===== src/rtl/cyber_player.sv =====
// Computer opponent for tug-of-war: LFSR-vs-difficulty press decisions paced by tick, with a hold-off.
// Optional press counter output enabled by defining CYBER_PRESS_CNT_EN.
module cyber_player #(
    parameter int LFSR_W  = 10,
    parameter int HOLDOFF = 4
) (
    input  logic              clk,
    input  logic              reset,
    input  logic              tick,
    input  logic              enable,
    input  logic              game_over,
    input  logic [LFSR_W-1:0] difficulty,
    output logic              press,
    output logic [LFSR_W-1:0] lfsr_q
`ifdef CYBER_PRESS_CNT_EN
    ,
    output logic [7:0]        press_cnt
`endif
);

    localparam int HW = $clog2(HOLDOFF + 1);

    typedef enum logic [0:0] {
        IDLE = 1'b0,
        HOLD = 1'b1
    } state_t;

    // XNOR taps x^10 + x^7 + 1; the all-ones word is the lock-up state and unreachable from zero
    function automatic logic [LFSR_W-1:0] lfsr_next(input logic [LFSR_W-1:0] v);
        return {v[LFSR_W-2:0], ~(v[9] ^ v[6])};
    endfunction

    state_t            state_q, state_d;
    logic [HW-1:0]     hold_q, hold_d;
    logic [LFSR_W-1:0] lfsr_d;
    logic              press_q, press_d;

    // Next-state: LFSR advance, press decision and hold-off countdown
    always_comb begin
        state_d = state_q;
        hold_d  = hold_q;
        press_d = 1'b0;
        if (tick) begin
            lfsr_d = lfsr_next(lfsr_q);
        end else begin
            lfsr_d = lfsr_q;
        end
        case (state_q)
            IDLE: begin
                if (tick && enable && !game_over && (difficulty > lfsr_q)) begin
                    press_d = 1'b1;
                    hold_d  = HW'(HOLDOFF);
                    state_d = HOLD;
                end else begin
                    state_d = IDLE;
                end
            end
            HOLD: begin
                // A decided round aborts the hold-off so the next round starts fresh
                if (game_over) begin
                    state_d = IDLE;
                    hold_d  = {HW{1'b0}};
                end else if (tick) begin
                    if (hold_q == HW'(1)) begin
                        state_d = IDLE;
                        hold_d  = {HW{1'b0}};
                    end else begin
                        hold_d = hold_q - HW'(1);
                    end
                end else begin
                    hold_d = hold_q;
                end
            end
            default: begin
                state_d = IDLE;
                hold_d  = {HW{1'b0}};
            end
        endcase
    end

    // State, LFSR and registered press output
    always_ff @(posedge clk or negedge reset) begin
        if (!reset) begin
            state_q <= IDLE;
            hold_q  <= {HW{1'b0}};
            lfsr_q  <= {LFSR_W{1'b0}};
            press_q <= 1'b0;
        end else begin
            state_q <= state_d;
            hold_q  <= hold_d;
            lfsr_q  <= lfsr_d;
            press_q <= press_d;
        end
    end

    assign press = press_q;

`ifdef CYBER_PRESS_CNT_EN
    logic [7:0] cnt_q, cnt_d;

    // Saturating count, updated on the edge that raises press
    always_comb begin
        if (press_d && (cnt_q != 8'hFF)) begin
            cnt_d = cnt_q + 8'd1;
        end else begin
            cnt_d = cnt_q;
        end
    end

    // Press counter register
    always_ff @(posedge clk or negedge reset) begin
        if (!reset) begin
            cnt_q <= 8'h00;
        end else begin
            cnt_q <= cnt_d;
        end
    end

    assign press_cnt = cnt_q;
`endif

endmodule


===== config.mk =====
export PLATFORM = ihp-sg13g2
export DESIGN_NAME = cyber_player
export DESIGN_NICKNAME = d
export VERILOG_FILES = /design/src/rtl/cyber_player.sv
export SDC_FILE = /design/constraint.sdc
export NUM_CORES = 1
export LEC_CHECK = 0
export ABC_CLOCK_PERIOD_IN_PS = 1400
export BUFFER_PORTS_ARGS = -buffer_cell sg13g2_buf_4
export CORE_AREA = 20 20 83 86
export DETAILED_ROUTE_END_ITERATION = 6
export DIE_AREA = 0 0 103 106
export PLACE_DENSITY = 0.7
export SYNTH_ARGS = -nofsm -noshare
export SYNTH_HDL_FRONTEND = slang
export SYNTH_SLANG_ARGS = --single-unit

===== constraint.sdc =====
create_clock -name clk -period 1.4 [get_ports clk]
set_clock_uncertainty 0.15 [all_clocks]
set_input_delay 0.07 -clock clk [delete_from_list [all_inputs] [get_ports clk]]
set_output_delay 0.07 -clock clk [all_outputs]
set_load 0.05 [all_outputs]

==> metrics.txt, run 1 <==
H-tree levels 2; Post-CTS Setup Inserts 0; RD Place Congestion 0.506; Hold Crit Class in2reg; CP required 1320 ps; Synth cell types 26; all-layer global routing usage under 10%; Num CTS Buffers 5; Ant. Diodes 0; synthesized area 1570 sq um; FP Rows 16; Critical R2R Launch lfsr_q[9]; first-pass GRT wire length 5210 um; Reg-to-Reg End state_q; syn_area_per_cell 16.8 sq um; Yosys warning count 1; Metal4 wire len 18 um; worst-margin pin slew 224 ps; Metal3 WL 1380 um; clock tree buffer depth 2; largest net degree at the start of global routing 9; max-fanout violation count 0; pre-CTS WS 157 ps; Slew HR 91.1%; DR top layer Metal4; Final nets 145; sequential share of the synthesized area 46.7%; share of cells above drive strength 1 26.4%; CTS hold repair buffers 2; TritonCTS sink count 15; Final Cycle Share 89.0%; Starting Density between 40% and 50%; tap cells 0; die area 10,900 sq um; CP Capture Type flop; final instance area 2040 sq um; TritonCTS clock tree built; Die Ht about 110 um; Final Max Slew Viols 0; top-count cell post-synth dfrbpq_1; vias in the first global route 829; CTS clk-pin slew, worst paths around 50 ps; setup TNS 0 ps; routed vias 738; Critical Path Fanout Max 4; Crit Path Class reg2reg; final hold violations 0; Core ar. 3770 sq um; Post-Syn Instances 94; # IOs 26; Crit. Startpoint lfsr_q[9]; area share of the largest cell type after synthesis around 47%; Die X 103 um; PnR worst setup slack 154 ps; Routed Antenna Nets 0; static leakage 0.120 uW; # DRC 0; dpl cell area just under 2000 sq um; number of synthesized register bits 15; Iter 0 DRT Violations 42; final setup vio count 0; DR WL/cell 24.4 um; IO buf count 25; PD cells about 860 nW/um^2; max_cap viols 0; post_cts resized 0; Metal2 wire length between 1500 and 2000 um; initial antenna violation count 0; fin crit period between 1000 and 1500 ps; Max Clock Freq 0.803 GHz; Area growth syn-to-layout 29.3%; HPWL after DPL 2590 um; First-pass DRT Iterations 4; cell taking the most area after synthesis dfrbpq_1; WP data arrival ~1200 ps; clock root cell buf_2; VDD IR-drop max 7300 uV; R2R Setup Slk 150 ps; final wirelength 3150 um; Post-synth top cells dfrbpq_1, o21ai_1; insertion delay to the later sink of the worst-skew pair around 190 ps; Via density roughly 5.7; RSZ-0062 raised after global routing no; Worst Hold Margin 6.34 ps; Synth area leaders dfrbpq_1, mux2_1, xnor2_1, o21ai_1, nand2b_1; reg2reg path depth 6; outcome finished, final reports clean; total power 1740 uW; Startpoint Class flop; syn nets ~110; worst setup path end state_q; Overflow after GRT 0; prevailing post-synth register cell dfrbpq_1
per-layer routing:
| metal | GRT usage, % | vias up |
|---|---|---|
| Metal5 | 0 | - |
| Metal4 | 0 | 0 |
| Metal3 | 6.78 | 4 |
| Metal2 | 12.2 | 325 |
| Metal1 | - | 409 |
kinds of logic after synthesis:
group / share of synthesized area, %
and+or+nand+nor: 23.9
xor gates and xnor gates: 6.45
DFF: 46.7
buffers and inverters: 3.00
AOI/OAI and AO/OA: 11.9
muxes: 8.18
flip-flops by register name, indices dropped and copies added, names as in the netlist:
register	flops
state_q	1
hold_q	3
press	1
lfsr_q	10
worst min-delay path by stage:
stage | cells past startpoint | from | end
2_1_floorplan | 0 | reset | hold_q[0]
3_3_place_gp | 1 | reset | lfsr_q[5]
3_5_place_dp | 1 | reset | lfsr_q[6]
4_1_cts | 4 | enable | press
5_1_grt | 4 | enable | press
6_report | 4 | enable | press
report_power, final:
part,internal [uW],switching (uW)
clock,72.6,96.4
sequential,787,119
combinational,304,365
total,1160,580
critical path, cell delays in order, from the launching register on:
cell,delay (ps)
dfrbpq_1,190
xor2_1,110
nor4_2,180
and4_1,200
a221oi_1,100
a21oi_2,120
nand2b_1,90
cell type report:
class	count	area (sq um)
Fill cell	219	1740
Multi-Input combinational cell	71	793
Sequential cell	15	735
Timing Repair Buffer	31	425
Clock buffer	5	45.4
Inverter	6	32.7
Clock inverter	1	5.44
layout by cell type (no fill, tap or decap):
cell and count:
buf_4 25, dfrbpq_1 15, o21ai_1 9, inv_1 7, nand2_1 6, nand2b_1 6, xnor2_1 6, nor2_1 6
mux2_1 6, a22oi_1 5, nand3_1 5, buf_2 5, buf_1 4, nor2b_1 3, nand3b_1 3, and4_1 2
and2_1 2, or2_1 2, dlygate4sd3_1 2, xor2_1 1, nor2b_2 1, nor4_2 1, and3_1 1, a221oi_1 1
a21o_1 1, a21oi_2 1, nand4_1 1, a21oi_1 1, mux2_2 1
per-stage QoR:
step	utilization (%)	std cells
after floorplan	-	94
after global placement	51.7	121
after detailed placement	51.7	121
after CTS	53.9	129
after global routing	53.9	129
final	53.9	129
No activity file was read; power rests on OpenSTA's default activity.
==> inputs of run 2 (changes only) <==
--- a/config.mk
+++ b/config.mk
@@ -5,12 +5,12 @@
 export SDC_FILE = /design/constraint.sdc
 export NUM_CORES = 1
 export LEC_CHECK = 0
-export ABC_CLOCK_PERIOD_IN_PS = 1400
+export ABC_CLOCK_PERIOD_IN_PS = 1100
 export BUFFER_PORTS_ARGS = -buffer_cell sg13g2_buf_4
 export CORE_AREA = 20 20 83 86
 export DETAILED_ROUTE_END_ITERATION = 6
 export DIE_AREA = 0 0 103 106
-export PLACE_DENSITY = 0.7
+export PLACE_DENSITY = 0.72
 export SYNTH_ARGS = -nofsm -noshare
 export SYNTH_HDL_FRONTEND = slang
 export SYNTH_SLANG_ARGS = --single-unit
==> constraint.sdc (replaced) <==
create_clock -name clk -period 1.1 [get_ports clk]
set_clock_uncertainty 0.15 [all_clocks]
set_input_delay 0.055 -clock clk [delete_from_list [all_inputs] [get_ports clk]]
set_output_delay 0.055 -clock clk [all_outputs]
set_load 0.05 [all_outputs]
==> metrics.txt, run 2 (synthesized netlist as in run 1, its figures left out) <==
outcome finished with violations; failing checks setup timing; die area 10,900 sq um (unchanged); Crit path largest cell delay 210 ps (about the same); RSZ-0062 raised after global routing yes; clock root cell buf_2; DR WL/cell 22.4 um (-8.4%); Routed Antenna Nets 0 (unchanged); First-pass DRT Iterations 4 (unchanged); RD Place Congestion 0.532 (+5.2%); Die X 103 um (unchanged); Max Clock Freq 0.821 GHz (+2.3%); fin crit period 1220 ps (-27.9 ps); Startpoint Class flop; HPWL after DPL 2820 um (+9.2%); H-tree levels 2 (unchanged); max_cap viols 0 (unchanged); Area growth syn-to-layout 43.8%; first-pass GRT wire length 5710 um (+9.7%); Logic pwr share 42.9% (+4.5 points); Crit Path Class reg2reg; CP required 1000 ps (-320 ps); max-fanout violation count 0 (unchanged); WP data arrival 1120 ps (-50 ps); final wirelength 3450 um (+9.4%); Via density 5.60 (-2.0%); IO buf count 25 (unchanged); final setup vio count 5 (+5); total internal power 1600 uW (+38%); number of flip-flops in the largest register 10 (unchanged); Starting Density 41.7% (unchanged); registers with the most flip-flops lfsr_q: 10 flops, hold_q: 3 flops; Reg with most FFs lfsr_q; worst-margin pin slew 206 ps (-18.6 ps); PD cells 1060 nW/um^2 (+24%); Final Cycle Share 111% (+22 points); Critical Path Fanout Max 4 (unchanged); CP max stage cell a221oi_1; Seq pwr share 47.4% (-4.5 points); TritonCTS clock tree built; most frequent cells in the layout buf_4, buf_1, dfrbpq_2, o21ai_1, buf_2; Num CTS Buffers 5 (unchanged); Ant. Diodes 0 (unchanged); CP Capture Type flop; share of cells above drive strength 1 31.2% (+4.8 points); final hold violations 0 (unchanged); static leakage 0.109 uW (-8.9%); Slew HR 91.8% (+0.74 points); Final nets 169 (+17%); total power 2400 uW (+37%); FP Rows 16 (unchanged); clock tree buffer depth 2 (unchanged); largest net degree at the start of global routing 9 (unchanged); VDD IR-drop max 8480 uV (+16%); CTS clk-pin slew, worst paths 60 ps (about the same); insertion delay to the later sink of the worst-skew pair 190 ps (about the same); Iter 0 DRT Violations 28 (-33%); Final Max Slew Viols 0 (unchanged); PnR worst setup slack -118 ps (-272 ps); TritonCTS sink count 15 (unchanged); routed vias 863 (+17%); pre-CTS WS -95.8 ps (-252 ps); initial antenna violation count 0 (unchanged); CP Cell Sequence nand2b_2 > and3_1 > and4_1 > a221oi_1 > a21oi_2 > o21ai_1; tap cells 0 (unchanged); all-layer global routing usage 5.05% (+0.50 points); # DRC 0 (unchanged); vias in the first global route 929 (+12%); Net Sw Frac 33.1% (-0.20 points); switching power 793 uW (+37%); Hold Crit Class in2reg; commonest non-fill, non-tap cell in the layout buf_4; Die Ht 106 um (unchanged); clock power share 9.7% (about the same); # IOs 26 (unchanged); final core occ 60.0% (+6.1 points); Core ar. 3770 sq um (unchanged); Overflow after GRT 0 (unchanged)
[run 2: cell count changes in the layout (fill, tap and decap cells not counted), sizes merged]
| cell | change |
|---|---|
| buf | +23 |
| dlygate4sd3 | +2 |
[run 2: path summary, 6_finish.rpt]
kind                                    start         to  slack [ps]  cells after the start
max in group asynchronous               reset  hold_q[0]         300                      3
worst min register to register      lfsr_q[2]  lfsr_q[3]         160                      2
min in group asynchronous               reset  lfsr_q[6]         300                      2
worst max register to register      lfsr_q[7]  hold_q[1]        -120                      6
worst max-delay path                lfsr_q[7]  hold_q[1]        -120                      6
worst min-delay path            difficulty[9]      press          50                      3
[run 2: power groups by stage]
stage / combinational [uW] / clock, uW / sequential (uW)
after floorplan: 345 / 0 / 1390
after global placement: 992 / 0 / 1140
after detailed placement: 1020 / 0 / 1150
after CTS: 1030 / 239 / 1140
after global routing: 1130 / 270 / 1160
final: 1030 / 231 / 1140
[run 2: layout make-up]
| cell class | instances | area (sq um) |
|---|---|---|
| Fill cell | 210 | 1510 |
| Clock inverter | 1 | 5.44 |
| Sequential cell | 15 | 753 |
| Inverter | 6 | 32.7 |
| Clock buffer | 6 | 52.6 |
| Timing Repair Buffer | 55 | 622 |
| Multi-Input combinational cell | 71 | 798 |
[run 2: what timing repair did]
action / in CTS / in global routing
pin swaps: 3 / 4
cloned: 0 / 0
gates resized for setup: 0 / 1
hold endpoints to repair: 11 / 0
setup buffers: 1 / 0
endpoints found under the setup margin: 5 / 5
hold buffers: 4 / 0
[run 2: routing by layer]
metal | vias to the layer above | global-route usage, % | routed length, um | share of wire, %
Metal2 | 380 | 13.1 | 1840 | 53
Metal4 | 0 | 0 | 91 | 2.6
Metal3 | 22 | 7.83 | 1520 | 44
Metal5 | - | 0 | 0 | 0
Metal1 | 461 | - | - | -
[run 2: worst max-delay path: cells and delay by family, from the launching register on]
kind | cells | cell delay (ps)
flops | 1 | 200
compound gates | 3 | 450
simple gates | 3 | 300
[run 2: through the flow]
| step | hold slack [ps] | cell area (sq um) | TNS [ps] | std cells |
|---|---|---|---|---|
| floorplan | 2.01 | 1590 | -369 | 94 |
| global placement | 134 | 2130 | -67.4 | 142 |
| detailed placement | 137 | 2130 | -315 | 142 |
| CTS | 32.0 | 2260 | -355 | 154 |
| global route | 34.2 | 2260 | -750 | 154 |
| finish | 49.8 | 2260 | -408 | 154 |
==> inputs of run 3 (changes only) <==
--- a/config.mk
+++ b/config.mk
@@ -6,11 +6,11 @@
 export NUM_CORES = 1
 export LEC_CHECK = 0
 export ABC_CLOCK_PERIOD_IN_PS = 1100
-export BUFFER_PORTS_ARGS = -buffer_cell sg13g2_buf_4
 export CORE_AREA = 20 20 83 86
 export DETAILED_ROUTE_END_ITERATION = 6
 export DIE_AREA = 0 0 103 106
-export PLACE_DENSITY = 0.72
+export DONT_BUFFER_PORTS = 1
+export PLACE_DENSITY = 0.64
 export SYNTH_ARGS = -nofsm -noshare
 export SYNTH_HDL_FRONTEND = slang
 export SYNTH_SLANG_ARGS = --single-unit
==> metrics.txt, run 3 (synthesized netlist as in run 1, its figures left out) <==
largest net degree at the start of global routing 20 (+11); Via density 5.62 (+0.21%); final wirelength 3520 um (+2.2%); Max Clock Freq 0.808 GHz (-1.6%); insertion delay to the later sink of the worst-skew pair 190 ps (about the same); Die X 103 um (unchanged); die area 10,900 sq um (unchanged); commonest non-fill, non-tap cell in the layout buf_1; CP required 1010 ps (about the same); IO buf count 0 (-100%); failing checks fanout limit, setup timing; static leakage 0.117 uW (+7.4%); all-layer global routing usage 4.59% (-0.45 points); pre-CTS WS -89.6 ps (+6.26 ps); clock tree buffer depth 2 (unchanged); vias in the first global route 810 (-13%); WP data arrival 1150 ps (+30 ps); share of cells above drive strength 1 17.5% (-14 points); max-fanout violation count 1 (+1); Critical Path Fanout Max 4 (unchanged); clock root cell buf_2; PnR worst setup slack -137 ps (-19.5 ps); final hold violations 0 (unchanged); setup TNS -601 ps (-193 ps); # DRC 0 (unchanged); Final Cycle Share 112% (+1.8 points); worst-margin pin slew 268 ps (+62.6 ps); VDD IR-drop max 9810 uV (+16%); HPWL after DPL 2430 um (-14%); outcome finished with violations; Num CTS Buffers 5 (unchanged); Starting Density 41.7% (unchanged); Core ar. 3770 sq um (unchanged); Non-Filler Instances 143 (-7.1%); TritonCTS sink count 15 (unchanged); RSZ-0062 raised after global routing yes; TritonCTS clock tree built; PD cells 1140 nW/um^2 (+7.8%); final core occ 54.4% (-5.6 points); FP Rows 16 (unchanged); fin crit period 1240 ps (+19.5 ps); Reg-to-Reg End state_q; most frequent cells in the layout buf_1, dfrbpq_2, o21ai_1, dlygate4sd3_1, buf_2; Reg with most FFs lfsr_q; max_cap viols 0 (unchanged); worst hold stages 4 (+1); number of flip-flops in the largest register 10 (unchanged); R2R Setup Slk -140 ps (-20 ps); DR WL/cell 24.6 um (+10%); routed vias 803 (-7.0%); Routed Antenna Nets 0 (unchanged); Area growth syn-to-layout 30.3%; Slew HR 89.3% (-2.5 points); Ant. Diodes 0 (unchanged); tap cells 0 (unchanged); Iter 0 DRT Violations 42 (+50%); RD Place Congestion 0.525 (-1.4%); Final Max Slew Viols 0 (unchanged); Critical R2R Launch lfsr_q[7]; Die Ht 106 um (unchanged); Startpoint Class flop; Crit Path Class reg2reg; number of fillers in the final layout 222 (+5.7%); Post-Place Cells 117 (-18%); # IOs 26 (unchanged); Overflow after GRT 0 (unchanged); registers with the most flip-flops lfsr_q: 10 flops, hold_q: 3 flops; initial antenna violation count 0 (unchanged); worst min-delay path startpoint tick; Hold Crit Class in2reg; first-pass GRT wire length 5230 um (-8.4%); Final nets 157 (-7.1%); CP Capture Type flop; First-pass DRT Iterations 4 (unchanged); Hold EP hold_q[1]; H-tree levels 2 (unchanged); CTS clk-pin slew, worst paths 50 ps (about the same); final setup vio count 5 (unchanged); reg2reg path depth 6 (unchanged)
-- run 3: how the worst max path moves through the flow --
| stage | from | end |
|---|---|---|
| floorplan | lfsr_q[7] | state_q |
| global placement | lfsr_q[8] | hold_q[1] |
| detailed placement | lfsr_q[8] | hold_q[1] |
| CTS | lfsr_q[7] | state_q |
| global route | lfsr_q[3] | hold_q[1] |
| finish | lfsr_q[7] | state_q |
-- run 3: stage by stage --
| step | instance area, sq um | total power [uW] | hold slack [ps] |
|---|---|---|---|
| 6_report | 2050 | 2340 | 21.8 |
| 5_1_grt | 2050 | 2470 | 21.1 |
| 4_1_cts | 2000 | 2320 | -199 |
| 3_5_place_dp | 1760 | 1970 | 3.66 |
| 3_3_place_gp | 1760 | 1950 | -3.34 |
| 2_1_floorplan | 1590 | 1730 | 2.01 |
-- run 3: layer usage --
layer	vias up	GRT usage, %	routed length, um
Metal1	435	-	-
Metal2	355	12.1	1900
Metal3	13	7.01	1570
Metal5	-	0	0
Metal4	0	0	51
-- run 3: final cells by class --
| type | instances | area [sq um] | share of cell area [%] |
|---|---|---|---|
| multi-input cells | 71 | 800 | 39.0 |
| repair buffers | 43 | 397 | 19.4 |
| flip-flops and latches | 15 | 753 | 36.7 |
| inverters | 6 | 36.3 | 1.77 |
| clock inverters | 1 | 5.44 | 0.265 |
| clock buffers | 7 | 59.9 | 2.92 |
-- run 3: power by group --
part           switching, uW  total, uW  internal [uW]
registers                116       1140           1030
logic                    530        950            420
clock network            136        249            113
total                    781       2340           1560
-- run 3: repair_timing --
| action | in CTS | in global routing |
|---|---|---|
| hold buffers | 7 | 2 |
| pin swaps | 8 | 2 |
| endpoints found under the setup margin | 5 | 6 |
| resized for setup | 3 | 2 |
| setup buffers | 7 | 1 |
| hold endpoints to repair | 30 | 9 |
-- run 3: critical path: stages (launching register included) --
cell and delay [ps]:
dfrbpq_2 200, nor2b_2 90, nor4_2 170, and4_1 190, a221oi_1 110, a21oi_2 110, nand2b_1 80
